--- config.mk ---
export PLATFORM = ihp-sg13g2
export DESIGN_NAME = sram_read_sampler
export DESIGN_NICKNAME = d
export VERILOG_FILES = /design/src/rtl/sram_read_sampler.sv
export SDC_FILE = /design/constraint.sdc
export NUM_CORES = 1
export LEC_CHECK = 0
export BUFFER_PORTS_ARGS = -buffer_cell sg13g2_buf_2
export CORE_UTILIZATION = 50
export CTS_CLUSTER_DIAMETER = 120
export CTS_CLUSTER_SIZE = 6
export DETAILED_ROUTE_END_ITERATION = 8
export HOLD_SLACK_MARGIN = 0.1
export PLACE_DENSITY = 0.74
export SYNTH_ARGS = -nofsm -noshare
export SYNTH_HDL_FRONTEND = slang
export SYNTH_SLANG_ARGS = --single-unit
--- constraint.sdc ---
create_clock -name clk -period 1.9 [get_ports clk]
set_clock_uncertainty 0.2 [all_clocks]
set_input_delay 0.38 -clock clk [delete_from_list [all_inputs] [get_ports clk]]
set_output_delay 0.38 -clock clk [all_outputs]
set_load 0.01 [all_outputs]
--- src/rtl/sram_read_sampler.sv ---
`default_nettype none
// ============================================================================
// Module      : sram_read_sampler
// Description : Synchronises an asynchronous SRAM bus, qualifies read cycles
//               after a programmable settle time and buffers {addr,data}.
// Revision    : 1.0 - initial release
// ============================================================================
module sram_read_sampler #(
    parameter int ADDR_W      = 16,
    parameter int DATA_W      = 8,
    parameter int CNT_W       = 4,
    parameter int SYNC_STAGES = 2,
    parameter int TOTAL_W     = 16
) (
    input  logic               clk,
    input  logic               rst_n,
    input  logic               ce_n,
    input  logic               oe_n,
    input  logic               we_n,
    input  logic [ADDR_W-1:0]  addr,
    input  logic [DATA_W-1:0]  data,
    input  logic [CNT_W-1:0]   cfg_settle,
    input  logic               ovr_clr,
    output logic               read,
    output logic               short_cyc,
    output logic               sample_valid,
    input  logic               sample_ready,
    output logic [ADDR_W-1:0]  sample_addr,
    output logic [DATA_W-1:0]  sample_data,
    output logic               sample_ovr,
    output logic [TOTAL_W-1:0] read_total
);

    typedef enum logic [1:0] {
        ST_IDLE  = 2'd0,
        ST_COUNT = 2'd1,
        ST_READ  = 2'd2
    } state_t;

    localparam logic [CNT_W-1:0]   c_cnt_zero  = '0;
    localparam logic [CNT_W-1:0]   c_cnt_one   = CNT_W'(1);
    localparam logic [CNT_W:0]     c_inc_one   = (CNT_W + 1)'(1);
    localparam logic [TOTAL_W-1:0] c_total_one = TOTAL_W'(1);

    // Synchroniser chains: index 0 is first stage, top index feeds the logic
    logic [SYNC_STAGES-1:0][2:0]        r_ctrl_sync;
    logic [SYNC_STAGES-1:0][ADDR_W-1:0] r_addr_sync;
    logic [SYNC_STAGES-1:0][DATA_W-1:0] r_data_sync;
    logic [ADDR_W-1:0]                  r_prev_addr;

    state_t             r_state;
    logic [CNT_W-1:0]   r_cnt;
    logic               r_read;
    logic               r_short;
    logic               r_valid;
    logic [ADDR_W-1:0]  r_sample_addr;
    logic [DATA_W-1:0]  r_sample_data;
    logic               r_ovr;
    logic [TOTAL_W-1:0] r_total;

    logic               w_act;
    logic [ADDR_W-1:0]  w_addr_s;
    logic [DATA_W-1:0]  w_data_s;
    logic               w_addr_chg;
    logic [CNT_W-1:0]   w_settle;
    logic [CNT_W:0]     w_cnt_inc;
    logic [CNT_W-1:0]   w_cnt_next;
    logic               w_qualify;
    logic               w_cap;
    logic               w_drop;

    always_ff @(posedge clk) begin
        if (!rst_n) begin
            r_ctrl_sync <= '1;
            r_addr_sync <= '0;
            r_data_sync <= '0;
            r_prev_addr <= '0;
        end else begin
            r_ctrl_sync <= {r_ctrl_sync[SYNC_STAGES-2:0], {ce_n, oe_n, we_n}};
            r_addr_sync <= {r_addr_sync[SYNC_STAGES-2:0], addr};
            r_data_sync <= {r_data_sync[SYNC_STAGES-2:0], data};
            r_prev_addr <= w_addr_s;
        end
    end

    assign w_act      = ~r_ctrl_sync[SYNC_STAGES-1][2] & ~r_ctrl_sync[SYNC_STAGES-1][1]
                      &  r_ctrl_sync[SYNC_STAGES-1][0];
    assign w_addr_s   = r_addr_sync[SYNC_STAGES-1];
    assign w_data_s   = r_data_sync[SYNC_STAGES-1];
    assign w_addr_chg = (w_addr_s != r_prev_addr);

    assign w_settle   = (cfg_settle == c_cnt_zero) ? c_cnt_one : cfg_settle;
    assign w_cnt_inc  = {1'b0, r_cnt} + c_inc_one;
    assign w_cnt_next = (&r_cnt) ? r_cnt : w_cnt_inc[CNT_W-1:0];
    // >= rather than == so a settle value lowered mid-count still qualifies
    assign w_qualify  = (w_cnt_inc >= {1'b0, w_settle});

    assign w_cap  = w_act & (((r_state == ST_IDLE) & (w_settle == c_cnt_one)) |
                             ((r_state == ST_COUNT) & ~w_addr_chg & w_qualify));
    assign w_drop = w_cap & r_valid & ~sample_ready;

    always_ff @(posedge clk) begin
        if (!rst_n) begin
            r_state <= ST_IDLE;
            r_cnt   <= c_cnt_zero;
            r_read  <= 1'b0;
            r_short <= 1'b0;
        end else begin
            r_short <= 1'b0;
            case (r_state)
                ST_IDLE: begin
                    if (w_act) begin
                        r_cnt <= c_cnt_one;
                        if (w_cap) begin
                            r_state <= ST_READ;
                            r_read  <= 1'b1;
                        end else begin
                            r_state <= ST_COUNT;
                        end
                    end
                end
                ST_COUNT: begin
                    if (!w_act) begin
                        r_state <= ST_IDLE;
                        r_cnt   <= c_cnt_zero;
                        r_short <= 1'b1;
                    end else if (w_addr_chg) begin
                        r_cnt <= c_cnt_one;
                    end else begin
                        r_cnt <= w_cnt_next;
                        if (w_cap) begin
                            r_state <= ST_READ;
                            r_read  <= 1'b1;
                        end
                    end
                end
                ST_READ: begin
                    if (!w_act) begin
                        r_state <= ST_IDLE;
                        r_cnt   <= c_cnt_zero;
                        r_read  <= 1'b0;
                    end else if (w_addr_chg) begin
                        // Page-mode access: new address must settle again
                        r_state <= ST_COUNT;
                        r_cnt   <= c_cnt_one;
                        r_read  <= 1'b0;
                    end
                end
                default: begin
                    r_state <= ST_IDLE;
                    r_cnt   <= c_cnt_zero;
                    r_read  <= 1'b0;
                end
            endcase
        end
    end

    always_ff @(posedge clk) begin
        if (!rst_n) begin
            r_valid       <= 1'b0;
            r_sample_addr <= '0;
            r_sample_data <= '0;
            r_ovr         <= 1'b0;
            r_total       <= '0;
        end else begin
            if (w_cap) begin
                r_total <= r_total + c_total_one;
                if (!r_valid || sample_ready) begin
                    r_valid       <= 1'b1;
                    r_sample_addr <= w_addr_s;
                    r_sample_data <= w_data_s;
                end
            end else if (r_valid && sample_ready) begin
                r_valid <= 1'b0;
            end

            if (w_drop) begin
                r_ovr <= 1'b1;
            end else if (ovr_clr) begin
                r_ovr <= 1'b0;
            end
        end
    end

    assign read         = r_read;
    assign short_cyc    = r_short;
    assign sample_valid = r_valid;
    assign sample_addr  = r_sample_addr;
    assign sample_data  = r_sample_data;
    assign sample_ovr   = r_ovr;
    assign read_total   = r_total;

endmodule
`default_nettype wire

==> results.cfg, run 1 <==
[clocking]
cts_setup_buffers = 0
cts_root_buf = buf_4
cts_tree = built
cts_sinks = 120
htree_levels = 5
cts_buffers = 49
worstSkewPairLatency_ns = 0.42
path_clk_slew_ns = 0.04
clockBufferDepth = 3

[yosys]
synth.mux.area_fraction_pct = 2.97
synth_compound_area_share_pct = 5.27
avgSynthCellArea_um2 = 19.7
synth_xor_area_share_pct = 2.69
synth_comb_area_leader = simple AND/OR/NAND/NOR gates
syn_area_um2 = 9160
synth-seq-area-share_pct = 64.2
yosys.area.top_type = dfrbpq_1
synthDistinctLibCells = 33
ys.warnings.count = 1
ys_ff_latch = 120
yosys.area_share.simple_pct = 21.9
synthCells = 465
synth.top_cell.area_share_pct = 64.2
yosys-top-cells-area = dfrbpq_1 64%, and2_1 8.0%, a21oi_1 3.7%

[setup_path]
crit_fanout = 8
worstSetupPathType = flip-flop to flip-flop
slowest_stage = dfrbpq_1
crit_path_start_kind = flip-flop
crit_start = r_cnt[0]
crit_family = compound AO/OA/AOI/OAI gates
end_kind = flip-flop
reg2reg_slack_ns = 0.13
crit_chain = and3_2, o21ai_1, and3_1, a221oi_1, buf_2, a22oi_1, buf_4, buf_4, nand2b_1, a21oi_1
rr_startpoint = r_cnt[0]
worst_path_largest_cell_delay_ns = 0.24
critPathRequiredTime_ns = 1.99
rr_worst_depth = 10
cp_data_arrival_time_ns = 1.86
cp.buffers_inverters = 3
crit_cells = 10
timing.rr.end = sample_data[3]
critPathMostFrequentCell = buf_4

[timing]
fin_crit_ns = 1.77
setup_viol = 0
setup-tns-final_ns = 0
fmax_mhz = 563
rsz0062_at_grt = true
fin_crit_sh_pct = 93.4
slew_violations = 0
maxSlewHeadroom_pct = 90.9
drv_fanout = 1
tightest_slew_ns = 0.227
hold_violations = 0
fin_ws_ns = 0.125

[placed_design]
dp_hpwl_um = 10400
dpl.cell_count = 680
port_buffers = 78
gp_routability_congestion = 0.509
dp_slack_ns = -0.0786

[drt]
drt_wl_total_um = 15300
wire_per_inst_um = 19.2
post_drt_via_cell_ratio = 4.76
vias = 3805
drc = 0
postRouteAntennaNets = 0
drt_iter0_drc = 186
first_pass_iters = 4

[pwr]
internal_power_mw = 4.85
peakVddDrop_v = 0.0112
pwr_density_cell_nw_per_um2 = 444
p_sw_mw = 0.840
clkPwrFrac_pct = 35.0
power.leakage_nw = 409
combPwrFrac_pct = 3.9
power_mw = 5.69
seqPwrFrac_pct = 61.2
swShare_pct = 14.8

[floorplanning]
nWellTaps = 0
die_h_um = 170
core_area_um2 = 17800
io_pins = 79
die_x_um = 170
placementRows = 35
start_util_pct = 51.3
die_area_um2 = 29000

[finish]
post-route-util_pct = 71.9
fin_cells = 799
syn_to_final_growth_pct = 40.1
drive_gt1_share_pct = 18.8
nets = 828
diodes = 0

[grt]
grt_pass1_vias = 4074
grt_overflow = 0
grt.total_usage_pct = 7.65
grt_pass1_wl_um = 25500
antenna_found_initial = 0
grt_max_degree = 17

[min_path]
holdPathStages = 2
min_from = sample_addr[6]
hold-path-endpoint = sample_addr[6]
holdCritPathClass = flip-flop to flip-flop

[status]
violations = max-fanout violations
status = finished with violations

[job]
maxCapViolations = 0
==> cell usage after synthesis (all sizes together) <==
cell    instances
nand2          37
a22oi           3
nor4            7
nand3           4
a221oi          2
nor3            8
and4            1
or2             1
a21oi          37
xnor2          16
nand3b          2
inv            12
nor2           39
nor2b           1
tiehi           1
or3             1
and2           81
nand2b         34
and3            2
buf            24
mux2           15
dfrbpq        120
xor2            1
nand4           6
o21ai           8
a21o            1
or4             1
==> worst max path at each step <==
| stage | to | slack (ns) |
|---|---|---|
| 2_1_floorplan | read_total[10] | 0.1 |
| 3_3_place_gp | read_total[15] | -0.02 |
| 3_5_place_dp | sample_addr[15] | -0.08 |
| 4_1_cts | sample_data[7] | 0.07 |
| 5_1_grt | read_total[5] | -0.006 |
| 6_report | sample_data[3] | 0.13 |
==> cell type report <==
type | count | area [µm²]
multi-input combinational | 308 | 3020
inverter | 12 | 65.3
clock inverter | 8 | 43.5
fill | 767 | 5010
tie | 120 | 871
clock buffer | 49 | 856
timing repair buffer | 182 | 2090
sequential | 120 | 5890
==> placed cells by master (no fill, tap or decap), types with 2 or more instances in the layout <==
master and instances:
and2_1 81, inv_1 20, tiehi 120, xnor2_1 16, dfrbpq_1 115, dfrbpq_2 5, dlygate4sd3_1 62, nor4_2 5
a22oi_1 3, nand3_1 4, a21oi_1 37, nor3_1 8, mux2_1 15, buf_2 82, buf_4 39, a221oi_1 2
nand2b_1 34, nand3b_1 2, nor2_1 39, o21ai_1 8, buf_8 17, nand2_1 36, nor4_1 2, nand4_1 6
buf_1 31
==> layer usage <==
layer	wire length (µm)	vias to the layer above	GRT usage (%)
Metal1	-	2159	-
Metal2	9030	1596	20.7
Metal3	5990	50	10.8
Metal4	304	0	0.189
Metal5	0	-	0
==> per-stage QoR <==
stage / area (µm²) / hold slack (ns)
4_1_cts: 12800 / 0.100
5_1_grt: 12800 / 0.115
2_1_floorplan: 10000 / 0.0490
6_report: 12800 / 0.0972
3_3_place_gp: 10900 / 0.0511
3_5_place_dp: 10900 / 0.0505
==> cell families after synthesis <==
family          count (synthesis)
simple gates                  225
flops                         120
compound gates                 51
buf+inv                        36
xor+xnor                       17
mux                            15
other cells                     1
==> sequential cells by signal, summed over array words and instances (netlist names) <==
signal	cells
r_state	2
r_data_sync	8
sample_addr	16
sample_ovr	1
r_addr_sync	16
r_prev_addr	16
sample_data	8
r_cnt	4
short_cyc	1
w_data_s	8
w_addr_s	16
read	1
sample_valid	1
read_total	16
r_ctrl_sync	6
==> repair_timing <==
action / 4_1_cts / 5_1_grt
endpoints found under the setup margin: 0 / 20
hold endpoints to repair: 62 / 0
resized for setup: 0 / 8
hold buffers: 62 / 0
==> worst reg2reg max path, delay by kind of cell, from the launching register on <==
kind	cells	stage delay, ns
buf+inv	3	0.38
flops	1	0.24
compound gates	4	0.45
simple gates	3	0.37
==> power by group through the flow <==
stage                     sequential, mW  combinational (mW)  clock (mW)
after floorplan                     3.51              0.0940           0
after global placement              3.52               0.136           0
after detailed placement            3.52               0.140           0
after CTS                           3.48               0.213        2.01
after global routing                3.48               0.246        2.16
final                               3.48               0.220        1.99
Power figures use the tool's default switching activity.
==> run 2: changes to the inputs <==
- PLACE_DENSITY: 0.74 -> 0.85
==> run 2 against run 1 <==
Effect of this change:
- the run still ends with max-fanout violations unresolved
- sequential power about the same
- sequential share of layout area fell by 0.79 points
- die area stayed put
- critical path depth down 1
- combinational power grew 9%
- via count rose by 6.7%
- total power grew 1.1%
- first-iteration DRC count increased by 31%
- clock power up 2%
- largest power group unchanged
==> results.cfg, run 2 (same netlist as run 1, synthesis figures left out) <==
[setup_path]
crit_path_start_kind = flip-flop
end_kind = flip-flop
crit_fanout = 8
critPathMostFrequentCell = buf_4
slowest_stage = nor4_2
crit_chain = xnor2_1, nand4_1, nor4_2, and2_1, a22oi_1, buf_4, buf_4, nand2b_2, a21oi_2
worst_path_largest_cell_delay_ns = 0.25
cp_data_arrival_time_ns = 1.89
critPathRequiredTime_ns = 1.99
worstSetupPathType = flip-flop to flip-flop

[clocking]
cts_tree = built
cts_root_buf = buf_4
path_clk_slew_ns = 0.03
worstSkewPairLatency_ns = 0.42
clockBufferDepth = 3
cts_setup_buffers = 0
cts_sinks = 120
cts_buffers = 49
htree_levels = 5

[finish]
diodes = 0
final_cell_mix = 120 x tiehi, 116 x dfrbpq_1, 84 x buf_2, 81 x and2_1, 73 x dlygate4sd3_1
drive_gt1_share_pct = 18.8
syn_to_final_growth_pct = 42.5
fillers = 715
nets = 843
mostFrequentLayoutCell = tiehi
fin_area_um2 = 13100

[grt]
grt_overflow = 0
grt_max_degree = 17
grt_pass1_vias = 4208
antenna_found_initial = 0
grt.total_usage_pct = 8.63
grt_pass1_wl_um = 28200

[timing]
maxSlewHeadroom_pct = 90.2
fin_crit_ns = 1.80
tightest_slew_ns = 0.245
hold_violations = 0
hold_slack_ns = 0.0972
drv_fanout = 1
fmax_mhz = 556
slew_violations = 0
setup_viol = 0
fin_crit_sh_pct = 94.6
rsz0062_at_grt = true

[floorplanning]
nWellTaps = 0
die_area_um2 = 29000
io_pins = 79
die_x_um = 170
start_util_pct = 51.3
die_h_um = 170
placementRows = 35
core_area_um2 = 17800

[drt]
vias = 4061
post_drt_via_cell_ratio = 4.99
first_pass_iters = 4
drc = 0
drt_iter0_drc = 244
postRouteAntennaNets = 0
drt_wl_total_um = 18000
wire_per_inst_um = 22.1

[pwr]
pwr_density_cell_nw_per_um2 = 441
peakVddDrop_v = 0.00678
power.leakage_nw = 406

[placed_design]
port_buffers = 78
placed_area_um2 = 10900
gp_routability_congestion = 0.519
dp_hpwl_um = 11000

[min_path]
holdCritPathClass = flip-flop to flip-flop

[status]
status = finished with violations
violations = max-fanout violations

[job]
maxCapViolations = 0
-- run 2: layout make-up --
cell class	instances	area, µm²	share of cell area (%)
Sequential cell	120	5890	45.1
Clock buffer	49	856	6.56
Multi-Input combinational cell	308	3030	23.2
Clock inverter	8	43.5	0.334
Timing Repair Buffer	197	2300	17.6
Tie cell	120	871	6.67
Inverter	12	65.3	0.500
-- run 2: report_power, final --
part           internal [mW]  switching, mW
clock network           1.26          0.772
registers               3.47         0.0166
logic                  0.133          0.107
-- run 2: worst max-delay path: cells and delay by family, from the launching register on --
family | cells | cell delay (ns)
XOR/XNOR | 1 | 0.12
buffers and inverters | 2 | 0.24
flip-flops | 1 | 0.23
AND/OR/NAND/NOR | 4 | 0.67
AO/OA/AOI/OAI | 2 | 0.21
-- run 2: worst paths after layout --
path | slack, ns | end | from | cells past startpoint
setup reg to reg | 0.10 | sample_data[3] | w_addr_s[14] | 9
hold / removal | 0.1 | sample_addr[10] | sample_addr[10] | 2
setup / recovery | 0.10 | sample_data[3] | w_addr_s[14] | 9
hold reg to reg | 0.1 | sample_addr[10] | sample_addr[10] | 2
-- run 2: what timing repair did --
item / CTS / global route
gates resized for setup: 0 / 10
hold endpoints to repair: 67 / 0
hold buffers: 73 / 0
endpoints found under the setup margin: 0 / 30
-- run 2: stage by stage --
stage               cells  util [%]  power (mW)  setup TNS (ns)  setup WS, ns
finish                814      73.1        5.76               0         0.102
global route          814      73.1        5.92               0      0.000627
CTS                   814      72.9        5.73               0       0.00877
detailed placement    684      61.2        3.66           -1.32       -0.0912
global placement      684      61.2        3.65         -0.0462       -0.0108
floorplan             584         -        3.61               0        0.0983
-- run 2: routing by layer --
metal / part of all wire (%) / GRT usage, % / wire [µm]
Metal3: 34 / 10.7 / 6190
Metal4: 3.4 / 0 / 602
Metal2: 62 / 25.5 / 11200
Metal5: 0 / 0 / 0
==> run 3: changes to the inputs <==
- CORE_UTILIZATION: 50 -> 55
- PLACE_DENSITY: 0.85 -> 0.91
==> run 3 against run 2 <==
Effect of this change:
- the flow still finishes with violations (max-fanout violations)
- first-iteration DRC count grew 39%
- combinational power down 3%
- sequential share of layout area grew 0.60 points
- wire length is 1.9% higher
- global-route usage grew 0.77 points
- die area is 7.3% lower
- final cell count fell by 1.4%
- sequential power about the same
- clock-buffer cell count did not move
- register-to-register slack is essentially flat
==> results.cfg, run 3 (same netlist as run 1, synthesis figures left out) <==
[clocking]
htree_levels = 5
cts_root_buf = buf_4
worstSkewPairLatency_ns = 0.42
clockBufferDepth = 3
path_clk_slew_ns = 0.04
cts_buffers = 49
cts_tree = built
cts_sinks = 120

[finish]
final_cell_mix = 120 x tiehi, 116 x dfrbpq_1, 82 x buf_2, 81 x and2_1, 63 x dlygate4sd3_1
nets = 832
syn_to_final_growth_pct = 40.6
diodes = 0
drive_gt1_share_pct = 18.8
post-route-util_pct = 80.3
mostFrequentLayoutCell = tiehi

[timing]
rsz0062_at_grt = true
tightest_slew_ns = 0.278
setup_viol = 0
hold_violations = 0
fmax_mhz = 557
drv_fanout = 1
slew_violations = 0
fin_crit_sh_pct = 94.5
fin_crit_ns = 1.79
maxSlewHeadroom_pct = 88.9

[floorplanning]
die_h_um = 164
start_util_pct = 57.1
io_pins = 79
die_area_um2 = 26900
die_x_um = 164
nWellTaps = 0
core_area_um2 = 16000
placementRows = 33

[drt]
drc = 0
first_pass_iters = 6
drt_iter0_drc = 340
drt_wl_total_um = 18300
vias = 4131
post_drt_via_cell_ratio = 5.14
wire_per_inst_um = 22.8
postRouteAntennaNets = 0

[job]
maxCapViolations = 0

[setup_path]
crit_start = r_cnt[0]
crit_path_start_kind = flip-flop
rr_startpoint = r_cnt[0]
end_kind = flip-flop
cp_data_arrival_time_ns = 1.87
worstSetupPathType = flip-flop to flip-flop
crit_fanout = 8
critPathRequiredTime_ns = 1.98

[status]
status = finished with violations
violations = max-fanout violations

[grt]
antenna_found_initial = 0
grt_overflow = 0
grt_pass1_vias = 4292
grt_pass1_wl_um = 28800
grt_max_degree = 17
grt.total_usage_pct = 9.41

[pwr]
pwr_density_cell_nw_per_um2 = 446
power.leakage_nw = 304
power_mw = 5.74
peakVddDrop_v = 0.0117

[placed_design]
dp_hpwl_um = 11400
gp_routability_congestion = 0.515
port_buffers = 78

[min_path]
min_from = w_addr_s[5]
holdCritPathClass = flip-flop to flip-flop
-- run 3: where the power goes --
part | internal [mW] | switching [mW]
combinational | 0.127 | 0.104
sequential | 3.47 | 0.0163
clock | 1.26 | 0.763
total | 4.85 | 0.883
-- run 3: cell type report --
cell class	instances	area, µm²
flip-flops and latches	120	5890
clock buffers	49	856
inverters	12	65.3
clock inverters	8	43.5
repair buffers	186	2120
fillers	573	3170
tie cells	120	871
multi-input cells	308	3040
-- run 3: path summary, 6_finish.rpt --
check | end | slack, ns | depth (start not counted)
setup / recovery | sample_addr[10] | 0.11 | 11
setup reg to reg | sample_addr[10] | 0.11 | 11
hold / removal | r_prev_addr[5] | 0.1 | 1
hold reg to reg | r_prev_addr[5] | 0.1 | 1
-- run 3: through the flow --
step	area, µm²	setup WS (ns)	instances	hold slack [ns]	TNS [ns]
global placement	10900	-0.0301	681	0.0513	-0.158
global route	12900	0.00867	803	0.111	0
floorplan	10000	0.0983	584	0.0490	0
detailed placement	10900	-0.0897	681	0.0516	-1.07
CTS	12800	0.00954	802	0.101	0
finish	12900	0.105	803	0.0961	0
-- run 3: per-layer routing --
| metal | routed length (µm) | track usage, % | part of all wire [%] | vias to the layer above |
|---|---|---|---|---|
| Metal3 | 6840 | 12.6 | 37 | 132 |
| Metal1 | - | - | - | 2165 |
| Metal4 | 715 | 0.493 | 3.9 | 0 |
| Metal2 | 10700 | 26.1 | 59 | 1834 |
| Metal5 | 0 | 0 | 0 | - |
-- run 3: timing repair --
item                                    4_1_cts  5_1_grt
endpoints found under the setup margin        1       29
setup buffers                                 1        1
resized for setup                             0       10
endpoints found under the hold margin        60        0
pin swaps                                     1        2
hold buffers                                 63        0
-- run 3: critical path: stages, from the launching register on --
cell and delay [ns]:
dfrbpq_1 0.23, and3_2 0.13, o21ai_1 0.09, and3_1 0.13, a221oi_1 0.07, buf_2 0.10, a22oi_1 0.10, buf_4 0.15
buf_4 0.12, buf_2 0.13, nand2_1 0.09, a21oi_1 0.10
